===== src/rtl/branch_target_buffer_pkg.sv =====
// branch_target_buffer_pkg: BTB sizing, entry types and PC split helpers
package branch_target_buffer_pkg;
  localparam int BTB_PC_WIDTH = 32;
  localparam int BTB_ENTRY_NUM = 64;
  localparam int BTB_INDEX_WIDTH = $clog2(BTB_ENTRY_NUM);
  localparam int BTB_TAG_WIDTH = BTB_PC_WIDTH - BTB_INDEX_WIDTH - 2;
  typedef logic [BTB_PC_WIDTH-1:0] PC;
  typedef logic [BTB_INDEX_WIDTH-1:0] BTBIndex;
  typedef logic [BTB_TAG_WIDTH-1:0] BTBTag;
  typedef struct packed {
    BTBTag tag;
    PC target;
  } BTBEntry;
  function automatic BTBIndex btbIndex(PC pc);
    return BTBIndex'(pc >> 2);
  endfunction
  function automatic BTBTag btbTag(PC pc);
    return BTBTag'(pc >> (BTB_INDEX_WIDTH + 2));
  endfunction
endpackage


===== src/rtl/branch_target_buffer.sv =====
// branch_target_buffer: direct-mapped BTB with combinational lookup and same-cycle write bypass
module branch_target_buffer
  import branch_target_buffer_pkg::*;
#(
  parameter int ENTRY_NUM = BTB_ENTRY_NUM,
  parameter int PC_WIDTH = BTB_PC_WIDTH,
  parameter int INDEX_WIDTH = $clog2(ENTRY_NUM)
) (
  input  logic                clk,
  input  logic                rst,
  input  logic [PC_WIDTH-1:0] fetchPc,
  output logic                btbHit,
  output logic [PC_WIDTH-1:0] btbTarget,
  input  logic [PC_WIDTH-1:0] exPc,
  input  logic                exIsBranch,
  input  logic                exIsBranchTaken,
  input  logic [PC_WIDTH-1:0] exIrregPc
);
  localparam int TAG_WIDTH = PC_WIDTH - INDEX_WIDTH - 2;
  typedef logic [INDEX_WIDTH-1:0] index_t;
  typedef logic [TAG_WIDTH-1:0] tag_t;
  typedef struct packed {
    tag_t tag;
    logic [PC_WIDTH-1:0] target;
  } entry_t;
  logic [ENTRY_NUM-1:0] valid;
  entry_t entries [ENTRY_NUM];
  index_t fetchIdx, exIdx;
  tag_t fetchTag, exTag;
  logic write, bypass, storedHit;
  assign fetchIdx = index_t'(fetchPc >> 2);
  assign exIdx = index_t'(exPc >> 2);
  assign fetchTag = tag_t'(fetchPc >> (INDEX_WIDTH + 2));
  assign exTag = tag_t'(exPc >> (INDEX_WIDTH + 2));
  assign write = exIsBranch && exIsBranchTaken;
  // Only the valid vector needs reset; a write landing during reset is lost with it
  always_ff @(posedge clk or posedge rst)
    if (rst) valid <= '0;
    else if (write) valid[exIdx] <= 1'b1;
  // Tag/target storage, unconditionally overwritten on a taken branch (direct-mapped replacement)
  always_ff @(posedge clk)
    if (write) entries[exIdx] <= '{tag: exTag, target: exIrregPc};
  // Lookup with bypass: a full-word PC match on the in-flight write wins over stored state
  always_comb begin
    bypass = write && ((exPc >> 2) == (fetchPc >> 2));
    storedHit = valid[fetchIdx] && entries[fetchIdx].tag == fetchTag;
    btbHit = !rst && (bypass || storedHit);
    btbTarget = rst ? '0 : bypass ? exIrregPc : storedHit ? entries[fetchIdx].target : '0;
  end
endmodule


===== config.mk =====
export PLATFORM = asap7
export DESIGN_NAME = branch_target_buffer
export DESIGN_NICKNAME = d
export VERILOG_FILES = /design/src/rtl/branch_target_buffer_pkg.sv /design/src/rtl/branch_target_buffer.sv
export SDC_FILE = /design/constraint.sdc
export NUM_CORES = 2
export LEC_CHECK = 0
export BUFFER_PORTS_ARGS = -buffer_cell BUFx2_ASAP7_75t_R
export CAP_MARGIN = 20
export CORE_MARGIN = 1
export CORE_UTILIZATION = 45
export CORNER = TC
export CTS_BUF_LIST = BUFx4_ASAP7_75t_R
export CTS_CLUSTER_DIAMETER = 15
export DETAILED_ROUTE_END_ITERATION = 6
export GPL_ROUTABILITY_DRIVEN = 0
export GPL_TIMING_DRIVEN = 1
export PLACE_DENSITY = 0.68
export REMOVE_ABC_BUFFERS = 1
export SYNTH_ARGS = -nofsm -noshare
export SYNTH_HDL_FRONTEND = slang
export SYNTH_SLANG_ARGS = --single-unit

===== constraint.sdc =====
# times in ps, capacitances in fF
create_clock -name clk -period 1030 [get_ports clk]
set_input_delay 154.5 -clock clk [delete_from_list [all_inputs] [get_ports clk]]
set_output_delay 154.5 -clock clk [all_outputs]
set_load 10 [all_outputs]

# ---- Yosys cells after proc, flatten, opt, wreduce, memory -nomap -nowiden
# Memory sizes are Yosys's and may differ from the RTL's.
# Index checks and enable logic that the tools add are counted.
dict set report totals {
  regBits 64
  ram_bits 3584
  inputBits 100
  out_inout_bits 33
  word_cells 24
  memories 1
}
dict set report op_classes {
  n_lt_le_gt_ge 3
  n_eq_ne 2
  n_mux 9
  bitwise 1
  n_reduce_logical 7
}
# name depth word_bits read_ports rd_ports_with_merged_regs write_ports line
set mem_list {}
lappend mem_list {entries 64 56 1 0 1 branch_target_buffer.sv:27} ;# entry_t entries [ENTRY_NUM];
# cell count
set ops {}
lappend ops {{$mux W32} 3}
lappend ops {{$or A64 B64 Y64} 1}
lappend ops {{$eq A30 B30 Y1} 1}
lappend ops {{$eq A24 B24 Y1} 1}
lappend ops {{$lt A6 B7 Y1 const B} 2}
lappend ops {{$bmux W1 S6} 1}
lappend ops {{$demux W1 S6} 1}
lappend ops {{$ge A6 B1 Y1 const B} 1}
lappend ops {{$logic_and A1 B1 Y1} 5}
lappend ops {{$mux W1} 4}
lappend ops {{$logic_not A1 Y1} 1}
lappend ops {{$logic_or A1 B1 Y1} 1}

# ---- Longest topological paths before layout
dict set report logic_depth {
  depth_word 6
  ltp_mapped 17
  ltp_nobuf 11
}

# ---- Worst setup path before layout
# Ideal clock, no wire load.
dict set report synth_path {
  path_type {input to output}
  start {input fetchPc[2]}
  end {output btbTarget[13]}
  arrival_ps 628.5
  required_time_ps 875.5
  setup_slack_ps 247.0
  path_stages 15
  path_buffers 5
  path_cell_list {BUFx6f BUFx12f BUFx6f BUFx2 NAND2x1 OA211x2 OR4x1 AO21x1 OA211x2 XNOR2x2 AND5x1 AND5x1 AO32x2 BUFx3 OA21x2}
}
dict set report synth_via {
  elab_chain_cells 6
  word_cells_on_any_way 10
  cone_classes {eq/ne (2); mux (5); reduce/logical (2); memory (1)}
}
# element line
set synth_rtl {}
lappend synth_rtl {{start, declared} branch_target_buffer.sv:11} ;# input logic [PC_WIDTH-1:0] fetchPc,
lappend synth_rtl {{$mem_v2 Z64 W56 or $bmux W1 S6 (tied branches)} --}
lappend synth_rtl {{$eq A24 B24 Y1 or $mux W1 (tied branches)} branch_target_buffer.sv:46} ;# storedHit = valid[fetchIdx] && entries[fetchIdx].tag == fetchTag;
lappend synth_rtl {{$logic_and A1 B1 Y1} branch_target_buffer.sv:46}
lappend synth_rtl {{$mux W32} branch_target_buffer.sv:48} ;# btbTarget = rst ? '0 : bypass ? exIrregPc : storedHit ? entries[fetchIdx].target : '0;
lappend synth_rtl {{$mux W32 (*) (2 in a row)} branch_target_buffer.sv:48}
lappend synth_rtl {{end, declared} branch_target_buffer.sv:13} ;# output logic [PC_WIDTH-1:0] btbTarget,
# Every way passes the cells marked *; elsewhere a longest branch is shown, timed or not. The select of a mux whose other input is x is not followed.

# ---- Final worst setup path
dict set report layout_path {
  start {input fetchPc[2]}
  end {output btbTarget[25]}
}
# The elaborated chain is that of the path after synthesis.

==> out/metrics.yaml <==
yosys:
  synth-xor-area-share_pct: 0.253
  synth_top_cell_by_area: "DFFHQNx1"
  synth_comb_area_leader: "compound AO/OA/AOI/OAI gates"
  synth_ff_type: "DFFHQNx1"
  synth_common_cells: "AO21x1 (4146), DFFHQNx1 (3584), NOR2x1 (2755)"
  synthMostInstantiatedCell: "AO21x1"
  synth_compound_area_share_pct: 24.5
  synth_area_mm2: 0.00247
  yosys.area_share.simple_pct: 23.2
  synthTopCellsByArea: "DFFHQNx1 (42%), AO21x1 (15%), NOR2x1 (9.8%), OA211x2 (7.4%), BUFx2 (5.5%)"
  synth_warnings: 1
  yosysUniqueCellTypes: 45
  async_reset_ff_share_pct: 1.75
  synth-adder-area-share_pct: 0
  synth.avg_cell_area_um2: 0.124
  yosysTopAreaCellShare_pct: 42.3
  synth_cells: 19935
  yosysSeqAreaShare_pct: 43.3
  synth_seq_cells: 3648
floorplanning:
  coreArea_mm2: 0.00548
  fp.dieArea_mm2: 0.00579
  die_h_um: 76.1
  die_w_um: 76.1
  rows: 274
  io_pins: 133
  initial_utilization_pct: 45.1
critical_path:
  crit_path_start_kind: "primary input"
  reg2reg_depth: 2
  regToRegSetupSlack_ps: 916
  critPathRequiredTime_ps: 876
  critPathArrivalTime_ps: 890
  reg2reg_from: "entries[62][49]$_DFFE_PP_"
  crit_path_top_delay_cell: "OA211x2"
  path_common_cell: "OA211x2"
  reg2reg_to: "entries[62][49]$_DFFE_PP_"
  endpoint_kind: "primary output"
  crit_path_max_incr_delay_ps: 113
  crit_chain: "BUFx8 -> INVx11 -> OA211x2 -> OR4x1 -> OA211x2 -> AO32x1 -> AO221x1 -> XNOR2x2 -> AND5x1 -> AND5x1 -> AO32x2 -> BUFx6f -> BUFx12f -> OA211x2 -> BUFx4f"
  critical_path_buf_inv_count: 5
  crit_type: "primary input to primary output"
  cpLargestDelayFamily: "compound AO/OA/AOI/OAI gates"
  crit_fanout: 99
cells_and_area:
  insertedDiodeCount: 0
  drive_above_1_share_pct: 21.8
  finalNonFillerCells: 20466
  nets: 19397
  final_util_pct: 45.9
  area_delta_synth_final_pct: 1.81
  fin_area_mm2: 0.00252
routing:
  dr_wl_m3_um: 34900
  wl_per_cell_um: 3.61
  vias_per_cell: 8.89
  totalWireLength_um: 73800
  drtPass1Iterations: 6
  route.detailed.drc: 0
  initialDrtViolationCount: 4932
  wl_m2_um: 25200
  via_count: 181883
  dr_wl_m4_um: 11600
  antenna_left: 0
placement:
  placed_area_mm2: 0.00241
  dpl.cell_count: 19456
  port_buffers: 128
  place_hpwl_um: 42500
clock_network:
  cts_root_buf: "BUFx4"
  cts_made_buffers: 627
  clock-sinks: 3648
  insertion_delay_ps: 184
  clkTransAtPathRegs_ps: 18
  cts_tree: "built"
  clock_path_buffers: 4
  cts.htree.levels: 6
power:
  p_sw_share_pct: 26.3
  powerDensity_mw_per_mm2: 4030
  intPower_uw: 7470
  ir_drop_mv: 1.27
  power_frac_comb_pct: 17.1
  p_sw_uw: 2670
  power_frac_clock_pct: 30.1
  leakagePower_uw: 2.19
  seqPwrFrac_pct: 52.7
sta:
  timing.fmax_mhz: 958
  rsz0062_at_grt: "true"
  drv_slew: 64
  period_share_pct: 101
  tightestPinTransition_ps: 337
  slew_headroom_pct: -5.29
  skew_ps: 0
  setup_tns_ps: -96.7
  setup_ws_ps: -14.1
  hold_violations: 0
  setup_viol: 16
  period_needed_ps: 1044
global_route:
  grt_max_degree: 157
  grt-ovfl-total: 0
  grt.total_usage_pct: 14.5
  grt_pass1_wl_um: 101000
  grt_pass1_vias: 150200
hold_path:
  hold_class: "primary input to async pin"
run_status:
  status: "finished, violations left"
  violations: "slew limit, setup timing"
job:
  drv_cap: 0
[layer usage]
| metal | vias to the layer above | track usage, % | part of all wire [%] |
|---|---|---|---|
| M1 | 64917 | - | - |
| M2 | 100760 | 33.7 | 34 |
| M3 | 14673 | 29.5 | 47 |
| M4 | 1519 | 4.77 | 16 |
| M5 | 14 | 2.84 | 3.0 |
| M6 | 0 | 0 | 0.020 |
| M7 | - | 0 | 0 |
[worst max-delay path by stage]
stage / depth (start not counted) / end / start / slack, ps
global placement: 15 / btbTarget[20] / fetchPc[3] / 11
detailed placement: 15 / btbTarget[20] / fetchPc[3] / 15
floorplan: 10 / btbTarget[0] / fetchPc[5] / -440
finish: 15 / btbTarget[25] / fetchPc[2] / -14
global route: 17 / btbTarget[25] / fetchPc[3] / -2
CTS: 15 / btbTarget[20] / fetchPc[3] / 12
[layout make-up]
class                   instances  area, um^2
clock buffers                 870        88.8
clock inverters               104        6.28
fillers                     26959        2960
inverters                    1560        68.7
multi-input cells           12734        1180
flip-flops and latches       3648        1070
well taps                     824        24.0
tie cells                      64        2.80
repair buffers                662        70.6
[worst register-to-register path, delay by kind of cell, from the launching register on]
kind,cells,stage delay [ps]
and+or+nand+nor,1,19
DFF,1,59
AOI/OAI and AO/OA,1,27
[flip-flops by register name, indices dropped and copies added, names as in the netlist]
signal	flops
entries	3584
valid	64
[cell families after synthesis]
group	after synthesis
simple gates	6521
buf+inv	3552
flops	3648
xor+xnor	39
other cells	1
compound gates	6174
[power by group through the flow]
stage | registers, uW | clock network (uW) | logic, uW
after floorplan | 5470 | 0 | 1390
after global placement | 5490 | 0 | 1690
after detailed placement | 5490 | 0 | 1700
after CTS | 5350 | 3040 | 1710
after global routing | 5370 | 3190 | 1810
final | 5350 | 3060 | 1740
[per-stage QoR]
step	hold slack, ps	total power [uW]	setup slack [ps]
floorplan	53.0	6850	-440
global placement	54.3	7180	11.5
detailed placement	54.4	7190	15.0
CTS	0.803	10100	12.5
global route	3.24	10400	-1.87
finish	28.2	10100	-14.1
[what timing repair did]
item	in CTS	in global routing
gates resized for setup	0	49
endpoints found under the setup margin	0	33
hold buffers	24	0
hold endpoints to repair	112	0
setup buffers	0	5
[cells in the final DEF, fill, tap and decap left out, drive strengths merged]
cell type,synthesis,layout
AO211,2,2
AO222,3,3
AO221,35,35
OAI22,10,10
TIEHI,1,64
XOR2,25,25
OA31,2,2
AO31,1,1
INV,1560,1664
OR3,531,531
DFFHQN,3584,3584
OR5,7,7
AND2,706,706
AOI22,3,3
AO32,29,29
OR4,102,102
AO21,4146,4146
AO33,12,12
AOI221,2,2
AND4,13,13
NOR2,2755,2755
NOR3,2,2
AOI211,74,74
OA33,23,23
XNOR2,14,14
OA222,2,2
AND3,766,766
DFFASRHQN,64,64
OR2,136,136
OA21,147,147
OAI21,70,70
OA22,4,4
AND5,4,4
NAND2,1499,1499
BUF,1992,1532
OA221,4,4
OA211,1565,1565
AO22,5,5
AOI21,35,35
(Power assumes the default switching activity.)
